**src/rtl/mult_pkg.sv**
```systemverilog
// Shared definitions for the signed shift-and-add multiplier: controller states,
// default operand width and the iteration counter sizing.
package mult_pkg;

  localparam int MULT_WIDTH = 16;
  localparam int CNT_W      = $clog2(MULT_WIDTH);

  typedef logic [1:0] state_t;

  localparam state_t ST_IDLE = 2'd0;
  localparam state_t ST_CALC = 2'd1;
  localparam state_t ST_SIGN = 2'd2;
  localparam state_t ST_DONE = 2'd3;

  // Counter must still be at least one bit wide for degenerate widths.
  function automatic int cnt_width(input int w);
    return (w < 2) ? 1 : $clog2(w);
  endfunction

endpackage

```
**src/rtl/shift_add_multiplier_if.sv**
```systemverilog
// Operand/result bundle shared with the companion divider: start plus operands in,
// product with busy/done status out.
interface shift_add_multiplier_if
  import mult_pkg::*;
#(
  parameter int WIDTH = MULT_WIDTH
);

  logic                 start;
  logic [WIDTH-1:0]     A;
  logic [WIDTH-1:0]     B;
  logic [2*WIDTH-1:0]   P;
  logic                 busy;
  logic                 done;

  modport master (
    output start, A, B,
    input  P, busy, done
  );

  modport slave (
    input  start, A, B,
    output P, busy, done
  );

endinterface

```
**src/rtl/mult_datapath.sv**
```systemverilog
// Magnitude shift-and-add datapath: operand registers, accumulator with carry,
// iteration counter and the final sign application into the product register.
module mult_datapath
  import mult_pkg::*;
#(
  parameter int WIDTH = MULT_WIDTH,
  parameter int CW    = cnt_width(WIDTH)
) (
  input  logic                 clk,
  input  logic                 reset,
  input  logic                 i_ld_ops,
  input  logic                 i_step,
  input  logic                 i_ld_p,
  input  logic [WIDTH-1:0]     i_a,
  input  logic [WIDTH-1:0]     i_b,
  output logic [2*WIDTH-1:0]   o_p,
  output logic                 o_cnt_zero
);

  localparam logic [CW-1:0] CNT_INIT = CW'(WIDTH - 1);
  localparam logic [CW-1:0] CNT_ONE  = CW'(1);

  logic [WIDTH-1:0]   r_mcand;
  logic [WIDTH-1:0]   r_mult;
  logic [WIDTH:0]     r_acc;
  logic               r_neg;
  logic [CW-1:0]      r_cnt;
  logic [2*WIDTH-1:0] r_p;

  logic [WIDTH-1:0]   w_mag_a;
  logic [WIDTH-1:0]   w_mag_b;
  logic [WIDTH:0]     w_sum;
  logic [2*WIDTH-1:0] w_mag;
  logic [2*WIDTH-1:0] w_signed;

  // Negating the most-negative value wraps to itself, which is its correct unsigned magnitude.
  assign w_mag_a = i_a[WIDTH-1] ? -i_a : i_a;
  assign w_mag_b = i_b[WIDTH-1] ? -i_b : i_b;

  // r_acc's top bit is always clear after a shift, so adding the full register
  // is the same as adding only its low WIDTH bits.
  assign w_sum    = r_mult[0] ? (r_acc + {1'b0, r_mcand}) : r_acc;
  assign w_mag    = {r_acc[WIDTH-1:0], r_mult};
  assign w_signed = r_neg ? -w_mag : w_mag;

  always_ff @(posedge clk) begin
    if (reset) begin
      r_mcand <= '0;
      r_mult  <= '0;
      r_acc   <= '0;
      r_neg   <= 1'b0;
      r_cnt   <= '0;
      r_p     <= '0;
    end else begin
      if (i_ld_ops) begin
        r_mcand <= w_mag_a;
        r_mult  <= w_mag_b;
        r_acc   <= '0;
        r_neg   <= i_a[WIDTH-1] ^ i_b[WIDTH-1];
        r_cnt   <= CNT_INIT;
      end else if (i_step) begin
        r_acc  <= w_sum >> 1;
        r_mult <= {w_sum[0], r_mult[WIDTH-1:1]};
        if (r_cnt != '0) begin
          r_cnt <= r_cnt - CNT_ONE;
        end
      end
      if (i_ld_p) begin
        r_p <= w_signed;
      end
    end
  end

  assign o_p        = r_p;
  assign o_cnt_zero = (r_cnt == '0);

endmodule

```
**src/rtl/shift_add_multiplier.sv**
```systemverilog
// Signed sequential multiplier: controller FSM sequencing one partial product per clock
// through mult_datapath, then a sign step and a single-cycle done pulse.
module shift_add_multiplier
  import mult_pkg::*;
#(
  parameter int WIDTH = MULT_WIDTH
) (
  input  logic                  clk,
  input  logic                  reset,
  shift_add_multiplier_if.slave bus
);

  state_t             r_state;
  state_t             w_state_next;
  logic               w_ld_ops;
  logic               w_step;
  logic               w_ld_p;
  logic               w_cnt_zero;
  logic [2*WIDTH-1:0] w_p;

  assign w_ld_ops = (r_state == ST_IDLE) && bus.start;
  assign w_step   = (r_state == ST_CALC);
  assign w_ld_p   = (r_state == ST_SIGN);

  // Latency is fixed: the counter always runs all WIDTH iterations, no zero shortcut.
  always_comb begin
    w_state_next = r_state;
    unique case (r_state)
      ST_IDLE: if (bus.start) w_state_next = ST_CALC;
      ST_CALC: if (w_cnt_zero) w_state_next = ST_SIGN;
      ST_SIGN: w_state_next = ST_DONE;
      ST_DONE: w_state_next = ST_IDLE;
      default: w_state_next = ST_IDLE;
    endcase
  end

  always_ff @(posedge clk) begin
    if (reset) begin
      r_state <= ST_IDLE;
    end else begin
      r_state <= w_state_next;
    end
  end

  mult_datapath #(
    .WIDTH (WIDTH)
  ) u_datapath (
    .clk        (clk),
    .reset      (reset),
    .i_ld_ops   (w_ld_ops),
    .i_step     (w_step),
    .i_ld_p     (w_ld_p),
    .i_a        (bus.A),
    .i_b        (bus.B),
    .o_p        (w_p),
    .o_cnt_zero (w_cnt_zero)
  );

  assign bus.P    = w_p;
  assign bus.busy = (r_state == ST_CALC) || (r_state == ST_SIGN);
  assign bus.done = (r_state == ST_DONE);

endmodule

```
**src/flat_wrapper.sv**
```systemverilog
// flat-port wrapper written by rule: the top's interface ports become plain ports
module shift_add_multiplier_flat import mult_pkg::*;
#(
  parameter int WIDTH = MULT_WIDTH
)
  (clk, reset, bus_start, bus_A, bus_B, bus_P, bus_busy, bus_done);
  shift_add_multiplier_if #(.WIDTH(WIDTH)) bus_i ();
  input  logic clk;
  input  logic reset;
  input wire logic [$bits(bus_i.start)-1:0] bus_start;
  input wire logic [$bits(bus_i.A)-1:0] bus_A;
  input wire logic [$bits(bus_i.B)-1:0] bus_B;
  output wire logic [$bits(bus_i.P)-1:0] bus_P;
  output wire logic [$bits(bus_i.busy)-1:0] bus_busy;
  output wire logic [$bits(bus_i.done)-1:0] bus_done;
  assign bus_i.start = bus_start;
  assign bus_i.A = bus_A;
  assign bus_i.B = bus_B;
  assign bus_P = bus_i.P;
  assign bus_busy = bus_i.busy;
  assign bus_done = bus_i.done;
  shift_add_multiplier #(.WIDTH(WIDTH)) u_core (.clk(clk), .reset(reset), .bus(bus_i));
endmodule
```
**config.mk**
```make
export PLATFORM = ihp-sg13g2
export DESIGN_NAME = shift_add_multiplier_flat
export DESIGN_NICKNAME = d
export VERILOG_FILES = /design/src/rtl/mult_pkg.sv /design/src/rtl/shift_add_multiplier_if.sv /design/src/rtl/mult_datapath.sv /design/src/rtl/shift_add_multiplier.sv /design/src/flat_wrapper.sv
export SDC_FILE = /design/constraint.sdc
export NUM_CORES = 1
export LEC_CHECK = 0
export BUFFER_PORTS_ARGS = -buffer_cell sg13g2_buf_2
export CORE_MARGIN = 30
export CORE_UTILIZATION = 60
export CTS_CLUSTER_DIAMETER = 30
export DETAILED_ROUTE_END_ITERATION = 8
export PLACE_DENSITY = 0.88
export SLEW_MARGIN = 25
export SYNTH_ARGS = -nofsm -noshare
export SYNTH_HDL_FRONTEND = slang
export SYNTH_SLANG_ARGS = --single-unit
```
**constraint.sdc**
```tcl
create_clock -name clk -period 4.3 [get_ports clk]
set_clock_uncertainty 0.1 [all_clocks]
set_input_delay 0.215 -clock clk [delete_from_list [all_inputs] [get_ports clk]]
set_output_delay 0.215 -clock clk [all_outputs]
set_load 0.01 [all_outputs]
```
After elaboration in Yosys (flattened, before gate mapping)
Cells that the tools add are included.
{"block": "word_totals", "reg_bits": 87, "output_inout_bits": 34, "elab_cells": 40, "inputBits": 35}
{"block": "op_classes", "n_bitwise": 1, "n_eq_ne": 5, "add_sub_neg": 5, "n_mux": 12, "n_reduce_logical": 10}
{"op": "16-bit two-way mux", "count": 4}
{"op": "32-bit two-way mux", "count": 1}
{"op": "16-bit negator", "count": 2}
{"op": "32-bit negator", "count": 1}
{"op": "16-bit by 16-bit adder with 17-bit output", "count": 1}
{"op": "17-bit two-way mux", "count": 1}
{"op": "4-bit two-way mux", "count": 3}
{"op": "2-bit one-hot mux with 4 select lines", "count": 1}
{"op": "2-bit == test, second input constant", "count": 2}
{"op": "4-bit zero test", "count": 1}
{"op": "2-bit two-way mux", "count": 2}
{"op": "2-bit AND reduction", "count": 2}
{"op": "2-bit nonzero test", "count": 2}
{"op": "4-bit nonzero test", "count": 1}
{"op": "4-bit by 1-bit subtractor with 4-bit output, second input constant", "count": 1}
{"op": "2-bit by 1-bit == test with 1-bit output, second input constant", "count": 1}
{"op": "2-bit zero test", "count": 1}
{"op": "2-bit by 1-bit != test with 1-bit output, second input constant", "count": 1}
{"op": "2-bit != test, second input constant", "count": 1}
{"op": "2-bit OR reduction", "count": 1}
{"op": "1-bit logical AND", "count": 1}
{"op": "1-bit logical OR", "count": 1}
{"op": "1-bit bitwise XOR", "count": 1}

Longest topological paths before layout
Gate-level depths: netlist of run 1.
{"block": "depth", "ltp_word": 4, "mapped_depth": 12, "depth_no_buf": 10}

Cells and area by module
From an unflattened synthesis of run 1, not the netlist that was laid out.
{"block": "hier_totals", "cells_unflattened": 773, "area_unflattened_um2": 10672.2}
{"module": "mult_datapath", "seq_area_each_um2": 4164.0, "instances": 1, "cells_per_inst": 758, "area_per_inst_um2": 10447.2}
{"module": "shift_add_multiplier", "seq_area_each_um2": 98.0, "instances": 1, "cells_per_inst": 15, "area_per_inst_um2": 225.0}

Worst setup path before layout of run 1
Ideal clock, no wire load.
{"block": "synth_timing", "kind": "reg-to-reg", "startpoint": "reg u_core.u_datapath.r_mult[0]", "endpoint": "reg u_core.u_datapath.r_p[24] (netlist: u_core.u_datapath.o_p[24])", "setup_time_ns": 0.122, "path_slack_ns": 2.337, "arrival_time_ns": 1.741, "period_less_slack_ns": 1.963, "stages_incl_launch_ff": 13, "t_required_ns": 4.078, "path_buffers": 2, "path_cell_list": "dfrbpq_1 > buf_8 > or4_1 > nor4_2 > nand4_1 > nor4_2 > nand3b_1 > or2_1 > buf_4 > or3_1 > o21ai_1 > xor2_1 > o21ai_1"}
{"block": "synth_via", "elab_chain_len": 2}
{"item": "start: declaration", "line": "mult_datapath.sv:24", "source": "logic [WIDTH-1:0] r_mult;"}
{"item": "start signal: assignment", "line": "mult_datapath.sv:57", "source": "r_mult <= w_mag_b;"}
{"item": "start signal: assignment", "line": "mult_datapath.sv:63", "source": "r_mult <= {w_sum[0], r_mult[WIDTH-1:1]};"}
{"item": "32-bit negator", "line": "mult_datapath.sv:44", "source": "assign w_signed = r_neg ? -w_mag : w_mag;"}
{"item": "32-bit two-way mux", "line": "mult_datapath.sv:44"}
{"item": "end signal: assignment", "line": "mult_datapath.sv:69", "source": "r_p <= w_signed;"}
{"item": "end: declaration", "line": "mult_datapath.sv:28", "source": "logic [2*WIDTH-1:0] r_p;"}
No other way between the ends.
A chain may end at the register's enable or synchronous reset.

Final worst setup path of run 1
Ends and elaborated chain as after synthesis.

==> results of run 1 <==
==> routing by layer <==
layer   up-vias  GRT usage, %  part of all wire [%]  wire (um)
Metal3      192         12.02                    43       8964
Metal2     2380         19.00                    52      10800
Metal5        -             0                  0.24         49
Metal4        4        0.1693                   4.7        967
Metal1     2791             -                     -          -
==> layout make-up <==
type / count / share of cell area (%)
clock buffer: 17 / 3.270
clock inverter: 9 / 0.4087
inverter: 15 / 0.6812
multi-input combinational: 583 / 46.25
sequential: 87 / 35.56
tie: 87 / 5.268
timing repair buffer: 122 / 8.568
==> layout by cell type, fill, tap and decap left out, types with 8 or more instances in the layout <==
cell type  count
nor2_1       132
dfrbpq_1      87
tiehi         87
nand2_1       85
a21oi_1       70
buf_2         68
xnor2_1       65
o21ai_1       54
buf_1         52
nor3_1        43
inv_1         24
or2_1         20
xor2_1        16
buf_8         16
nand2b_1      14
and2_1        14
nand3_1       10
nor2b_1        8
nor4_1         8
nand4_1        8
or3_1          8
==> report_power, final <==
group / switching (mW) / total (mW) / internal (mW)
sequential: 0.0618 / 1.27 / 1.21
clock: 0.210 / 0.497 / 0.287
combinational: 0.250 / 0.425 / 0.175
total: 0.521 / 2.20 / 1.67
==> logic make-up (layout without fill, tap and decap cells) <==
group / after synthesis / in the layout
AOI/OAI and AO/OA: 136 / 136
xor gates and xnor gates: 81 / 81
buffers and inverters: 79 / 163
DFF: 87 / 87
muxes: 3 / 3
other: 1 / 87
and+or+nand+nor: 363 / 363
==> registers in the layout, summed over array words and instances, names as in the netlist <==
register / count
u_core.u_datapath.r_neg: 1
u_core.u_datapath.r_mult: 16
u_core.u_datapath.o_p: 32
u_core.r_state: 2
u_core.u_datapath.r_cnt: 4
u_core.u_datapath.r_mcand: 16
u_core.u_datapath.r_acc: 16
==> path summary, 6_finish.rpt <==
kind,from,end,slack (ns)
max reg2reg,u_core.u_datapath.r_mult[0],u_core.u_datapath.o_p[24],1.98
max,u_core.u_datapath.r_mult[0],u_core.u_datapath.o_p[24],1.98
min reg2reg,u_core.u_datapath.o_p[12],u_core.u_datapath.o_p[12],0.21
min,bus_A[14],u_core.u_datapath.r_mcand[15],0.03
==> worst register-to-register path, stage by stage (launching register included) <==
cell and delay (ns):
dfrbpq_1 0.24, or4_1 0.29, nor4_2 0.17, nand4_1 0.23
nor4_2 0.27, nand3b_1 0.22, or2_1 0.18, or3_1 0.16
o21ai_1 0.12, xor2_1 0.15, o21ai_1 0.08
==> repair_timing <==
item / in CTS / in global routing
endpoints found under the setup margin: 0 / 0
hold endpoints to repair: 4 / 0
resized for setup: 0 / 0
hold buffers: 2 / 0
==> out/summary.txt, run 1 <==
Status - finished, violations left
Failing checks - fanout limit
Peak VDD IR - 1.908 mV
Non-Filler Instances - 920
Worst reg2reg path depth - 10
CTS Buf Count - 17
Post-CTS setup buffer count - 0
Clock latency on the worst-skew pair - 0.33 ns
Fmax - 430.5 MHz
Synth cell types - 31
Max Root-Sink Buffers - 2
Share of the synthesized area in the top cell type - 41.00%
Worst hold path class - in2reg
Die Area - 0.03672 mm^2
DIE HEIGHT - 191.6 um
Mux share of post-synthesis cell area - 0.5236%
WHS - 0.02673 ns
Finish-stage setup viols - 0
Vias per cell - 5.834
Number of max-fanout violations in the final report - 1
Post-synthesis sequential area ratio - 41.00%
WS Path Type - reg2reg
1st-iter DRT viols - 366
Leak Pwr - 361.0 nW
Complex-gate fraction of the synthesized area - 12.32%
Xor and xnor area share after synthesis - 11.31%
CP Depth - 10
Top post-synthesis cells by area - dfrbpq_1 (41%), nor2_1 (9.2%), xnor2_1 (9.1%), a21oi_1 (6.1%), nand2_1 (5.9%)
Setup crit end kind - register
Max-Cap Viols - 0
Avg Cell Area, Syn - 13.86 um^2
CP max stage delay - 0.28 ns
Final ANT Viol Nets - 0
Port Buffers - 68
Syn. warnings - 1
Root Driver - buf_4
Critical path's top delay family - simple AND/OR/NAND/NOR gates
Inserted Diodes - 0
Worst Tran Pin Value - 0.3785 ns
GRT Util Overall - 7.607%
Minimum clock period - 2.323 ns
Top-count cell post-synth - nor2_1
Largest family of logic cells by synthesized area - simple AND/OR/NAND/NOR gates
Util after Layout - 71.17%
Worst EP arrival - 2.44 ns
Total core area - 0.01684 mm^2
Tcrit/Tclk final - 54.02%
Synth Flop Type - dfrbpq_1
RSZ-0062 raised after global routing - false
TNS Setup - 0 ns
Crit path buf inv count - 0
Worst-path maximum fanout - 8
Synth area leader - dfrbpq_1
DRC viols - 0
# fillers - 822
Max_slew headroom - 84.91%
Tot Pwr - 2.195 mW
Worst Path Required - 4.41 ns
Via Count - 5,367
Fin area - 0.01199 mm^2
Register bit total from synthesis - 87
Cell with the largest stage delay on the worst path - or4_1
First-pass GRT wire length - 32,840 um
DP HPWL - 16,900 um
Crit-path cells - or4_1 -> nor4_2 -> nand4_1 -> nor4_2 -> nand3b_1 -> or2_1 -> or3_1 -> o21ai_1 -> xor2_1 -> o21ai_1
GRT overflow - 0
Setup WS pre-CTS - 2.042 ns
Die Wd - 191.6 um
Simple-gate share of the synthesized area - 29.16%
Area post-placement - 0.01151 mm^2
TritonRoute pass-1 iters - 5
Share of cells above drive strength 1 - 9.457%
PnR worst setup slack - 1.977 ns
Endpoints failing hold - 0
Worst Hold Path Cells - 3
Tap Cells - 0
Initial antenna violation count - 0
Htree depth - 4
Total Nets Final - 948
Sequential cell area - 0.004262 mm^2
Cell count after placement - 892
Most instantiated cells after synthesis - nor2_1 (132), dfrbpq_1 (87), nand2_1 (85)
WL final - 20,780 um
Post-Synthesis Cells - 750
CTS tree - built
Register clock-pin slew on the reported worst setup and hold paths - 0.03 ns
Num Clock Sinks - 87
Worst Setup Start Kind - register
Synthesized cell area - 0.01040 mm^2
Fin. max-slew vios - 0
Area Growth Syn to Fin - 15.29%
Final GP Congestion - 0.5071
Vias in the first global route - 5,262
FP Rows - 34
Area of the multi-input gates - 0.005543 mm^2
Top Ports - 69
Wire per inst - 22.59 um
Pwr Density - 183.2 mW/mm^2
Largest net degree at the start of global routing - 17
Initial core utilization - 61.73%
No activity file was read; power rests on OpenSTA's default activity.
==> inputs of run 2 (changes only) <==
- CORE_UTILIZATION: 60 -> 54
- PLACE_DENSITY: 0.88 -> 0.84
- clock period: 4.3 -> 2 ns (I/O delays scaled with it)
==> run 2 against run 1 <==
Power increased by 120%. Setup slack got worse by 2.0 ns. Clock power increased by 120%. The flow finishes with violations (fanout limit, setup timing). Die area increased by 7.6%. First-iteration DRC count increased by 13%. Critical path depth increased by 1.
==> out/summary.txt, run 2 (synthesis results as in run 1) <==
Initial core utilization - 55.27%
Tcrit/Tclk final - 101.4%
Final GP Congestion - 0.5062
Peak VDD IR - 11.44 mV
Worst Path Required - 2.12 ns
WL final - 22,120 um
Tap Cells - 0
Reg2Reg Launch Point - u_core.u_datapath.r_mult[0]
Htree depth - 4
Failing checks - fanout limit, setup timing
DIE HEIGHT - 198.8 um
Area Growth Syn to Fin - 23.77%
WHS - 0.05252 ns
Via Count - 5,598
Number of max-fanout violations in the final report - 1
Worst EP arrival - 2.15 ns
Share of cells above drive strength 1 - 9.586%
Worst Tran Pin Value - 0.3820 ns
Sequential cell area - 0.004262 mm^2
Most common cell after layout, fill and taps aside - nor2_1
1st-iter DRT viols - 413
Finish-stage setup viols - 2
Endpoints failing hold - 0
Setup crit end kind - register
Largest net degree at the start of global routing - 17
Max Root-Sink Buffers - 2
Pwr Density - 377.2 mW/mm^2
Clock latency on the worst-skew pair - 0.34 ns
GRT Util Overall - 7.440%
Area post-placement - 0.01170 mm^2
TritonRoute pass-1 iters - 5
Inserted Diodes - 0
Root Driver - buf_4
Fin area - 0.01287 mm^2
# fillers - 938
Most frequent cells in the layout - nor2_1 (132), dfrbpq_1 (87), tiehi (87)
Tot Pwr - 4.854 mW
Max-Cap Viols - 0
Final ANT Viol Nets - 0
Crit path from - u_core.u_datapath.r_mult[0]
Area of the multi-input gates - 0.005576 mm^2
Port Buffers - 68
CTS tree - built
FP Rows - 36
PnR worst setup slack - -0.02796 ns
Leak Pwr - 443.6 nW
RSZ-0062 raised after global routing - true
Die Wd - 198.8 um
Worst hold path class - in2reg
Max FFs per register - 32
Worst-path maximum fanout - 3
Register clock-pin slew on the reported worst setup and hold paths - 0.04 ns
Num Clock Sinks - 87
CTS Buf Count - 17
DP HPWL - 16,490 um
Vias in the first global route - 5,477
GRT overflow - 0
Minimum clock period - 2.028 ns
Fin. max-slew vios - 0
Status - finished, violations left
Wire per inst - 22.32 um
DRC viols - 0
WS Path Type - reg2reg
Min-delay src - bus_B[15]
Vias per cell - 5.649
Top Ports - 69
Initial antenna violation count - 0
Total core area - 0.01881 mm^2
Die Area - 0.03950 mm^2
First-pass GRT wire length - 34,110 um
Total Nets Final - 1,019
Fmax - 493.1 MHz
Max_slew headroom - 84.77%
Worst Setup Start Kind - register
## run 2: cell types whose count changed in the layout (fill, tap and decap cells not counted), moves of 2 or more
cell | before | now
nor4_1 | 8 | 6
nor4_2 | 2 | 4
buf_2 | 68 | 72
dlygate4sd3_1 | 2 | 38
buf_1 | 52 | 83
## run 2: worst max-delay path: stages (launching register included)
cell	delay, ns
dfrbpq_1	0.18
or4_1	0.26
nor4_2	0.19
nand4_1	0.14
buf_2	0.11
nor4_2	0.14
nand3b_1	0.17
or2_1	0.16
or3_1	0.16
o21ai_1	0.11
xor2_1	0.13
o21ai_1	0.06
## run 2: final timing paths
| kind | end | slack [ns] | cells past startpoint |
|---|---|---|---|
| worst max-delay path | u_core.u_datapath.o_p[24] | -0.03 | 11 |
| worst min register to register | u_core.u_datapath.o_p[24] | 0.20 | 2 |
| worst max register to register | u_core.u_datapath.o_p[24] | -0.03 | 11 |
| worst min-delay path | u_core.u_datapath.r_mult[15] | 0.05 | 4 |
## run 2: power breakdown
group,total [mW],internal (mW),switching [mW]
registers,2.71,2.60,0.110
clock network,1.09,0.617,0.473
logic,1.05,0.455,0.594
total,4.85,3.68,1.18
## run 2: what timing repair did
| item | 4_1_cts | 5_1_grt |
|---|---|---|
| pin swaps | 1 | 9 |
| endpoints found under the hold margin | 41 | 0 |
| hold buffers | 38 | 0 |
| endpoints found under the setup margin | 1 | 20 |
| setup buffers | 0 | 9 |
| gates resized for setup | 0 | 6 |
## run 2: layer usage
metal	vias up	GRT usage [%]	wire length (um)
Metal5	-	0	43
Metal4	6	0.04485	809
Metal3	176	12.29	9916
Metal2	2483	18.02	11350
Metal1	2933	-	-
## run 2: area by class of cell
class / instances / area share, %
clock buffer: 17 / 3.046
clock inverter: 9 / 0.3807
inverter: 15 / 0.6345
multi-input combinational: 583 / 43.33
sequential: 87 / 33.12
tie: 87 / 4.907
timing repair buffer: 193 / 14.58
## run 2: stage by stage
step           TNS (ns)  worst slack, ns  std cells  utilization (%)
5_1_grt          -1.026          -0.1536        991            68.40
6_report       -0.05392         -0.02796        991            68.40
3_3_place_gp          0           0.1010        918            62.21
3_5_place_dp   -0.01174         -0.01174        918            62.21
2_1_floorplan         0          0.03693        836                -
4_1_cts               0         0.002276        982            67.85
==> inputs of run 3 (changes only) <==
- CELL_PAD_IN_SITES_DETAIL_PLACEMENT: not set -> 1
- CELL_PAD_IN_SITES_GLOBAL_PLACEMENT: not set -> 2
- CORE_UTILIZATION: 54 -> 34
- PLACE_DENSITY: 0.84 -> 0.83
==> run 3 against run 2 <==
The flow finishes with violations (fanout limit). Critical path depth did not move. Hold slack got worse by 0.030 ns. Sequential share of layout area decreased by 0.92 points. First-iteration DRC count fell by 65%. Die area grew 40%. Via count down 4.2%. Clock power rose by 64%. Utilization down 25 points. Maximum frequency is 2.8% higher. Setup slack better by 0.055 ns. Power rose by 14%. Critical path type unchanged. Largest power group unchanged.
==> out/summary.txt, run 3 (synthesis results as in run 1) <==
Status - finished, violations left
Failing checks - fanout limit
Via Count - 5,362
DP HPWL - 18,590 um
Worst hold path class - in2reg
Worst Setup Start Kind - register
Final GP Congestion - 0.4954
FP Rows - 46
1st-iter DRT viols - 145
Tap Cells - 0
Tcrit/Tclk final - 98.65%
Num Clock Sinks - 87
Wire per inst - 23.68 um
Final ANT Viol Nets - 0
Pwr Density - 418.4 mW/mm^2
Max_slew headroom - 83.48%
WL final - 23,590 um
Die Wd - 234.9 um
GRT Util Overall - 5.820%
Initial antenna violation count - 0
Largest net degree at the start of global routing - 17
TritonRoute pass-1 iters - 4
Net Sw Frac - 22.93%
Top Ports - 69
Worst Tran Pin Value - 0.4142 ns
Worst EP arrival - 2.04 ns
Finish-stage setup viols - 0
Register clock-pin slew on the reported worst setup and hold paths - 0.03 ns
Fmax - 506.8 MHz
Util after Layout - 43.71%
Setup crit end kind - register
Combinational Power Share - 18.7%
Clock latency on the worst-skew pair - 0.30 ns
Die Area - 0.05516 mm^2
CTS Buf Count - 17
Most frequent cells in the layout - nor2_1 (132), buf_1 (92), tiehi (87)
GRT overflow - 0
Total core area - 0.03030 mm^2
Initial core utilization - 34.32%
Peak VDD IR - 7.040 mV
DRC viols - 0
Fin area - 0.01324 mm^2
Total Nets Final - 1,024
Cell count after placement - 929
Worst-path maximum fanout - 4
Vias per cell - 5.384
Non-Filler Instances - 996
Port Buffers - 68
Worst Path Required - 2.07 ns
Leak Pwr - 1038 nW
RSZ-0062 raised after global routing - true
Max FFs per register - 32
Fin. max-slew vios - 0
Max-Cap Viols - 0
Inserted Diodes - 0
Htree depth - 4
Vias in the first global route - 5,830
Share of cells above drive strength 1 - 10.24%
Number of max-fanout violations in the final report - 1
Minimum clock period - 1.973 ns
Most common cell after layout, fill and taps aside - nor2_1
Area post-placement - 0.01179 mm^2
Max Root-Sink Buffers - 2
Sequential Power Share - 49.0%
DIE HEIGHT - 234.9 um
WS Path Type - reg2reg
P_int - 4.269 mW
CTS tree - built
Area Growth Syn to Fin - 27.36%
Clock power frac - 32.2%
Psw - 1.270 mW
Endpoints failing hold - 0
First-pass GRT wire length - 37,250 um
Root Driver - buf_8
==> run 3: power by group through the flow <==
stage | sequential (mW) | clock (mW) | combinational, mW
floorplan | 2.71 | 0 | 0.680
global placement | 2.74 | 0 | 0.975
CTS | 2.72 | 1.83 | 1.03
finish | 2.72 | 1.79 | 1.04
global route | 2.74 | 1.91 | 1.17
detailed placement | 2.74 | 0 | 0.987
==> run 3: final timing paths <==
check                                 to  slack, ns                         from  cells after the start
min          u_core.u_datapath.r_mult[1]       0.02                     bus_B[0]                      5
min reg2reg    u_core.u_datapath.o_p[24]       0.19    u_core.u_datapath.o_p[24]                      2
max reg2reg    u_core.u_datapath.o_p[30]       0.03  u_core.u_datapath.r_mult[3]                     11
max            u_core.u_datapath.o_p[30]       0.03  u_core.u_datapath.r_mult[3]                     11
==> run 3: final cells by class <==
| class | count | area [um^2] |
|---|---|---|
| Multi-Input combinational cell | 583 | 5605 |
| Timing Repair Buffer | 198 | 1862 |
| Sequential cell | 87 | 4264 |
| Tie cell | 87 | 631.4 |
| Fill cell | 2207 | 17060 |
| Clock inverter | 9 | 48.99 |
| Inverter | 15 | 81.65 |
| Clock buffer | 17 | 749.3 |
==> run 3: repair_timing <==
action,in CTS,in global routing
setup endpoints to repair,0,16
endpoints found under the hold margin,31,0
gates resized for setup,0,11
setup buffers,0,9
hold buffers,32,0
==> run 3: stage by stage <==
step | power [mW] | worst slack (ns) | setup TNS [ns] | hold slack, ns
after floorplan | 3.388 | 0.03693 | 0 | 0.1058
after global placement | 3.711 | 0.1092 | 0 | 0.1810
after detailed placement | 3.726 | 0.05152 | 0 | 0.1851
after CTS | 5.580 | 0.03466 | 0 | 0.004048
after global routing | 5.828 | -0.08919 | -0.6446 | 0.02202
final | 5.540 | 0.02694 | 0 | 0.02264
==> run 3: worst max-delay path, cell delays in order, from the launching register on <==
cell,delay [ns]
dfrbpq_1,0.17
or4_1,0.24
nor4_2,0.19
nand4_1,0.18
nor4_2,0.21
buf_2,0.14
nand3_1,0.09
or3_1,0.18
o21ai_1,0.12
xnor2_1,0.11
nor2_1,0.05
nor3_1,0.07
==> run 3: routing by layer <==
layer   track usage (%)  vias to the layer above  routed length [um]
Metal5                0                        -                   0
Metal4                0                        0                 117
Metal3            10.63                       28               11840
Metal2            12.83                     2399               11630
Metal1                -                     2935                   -
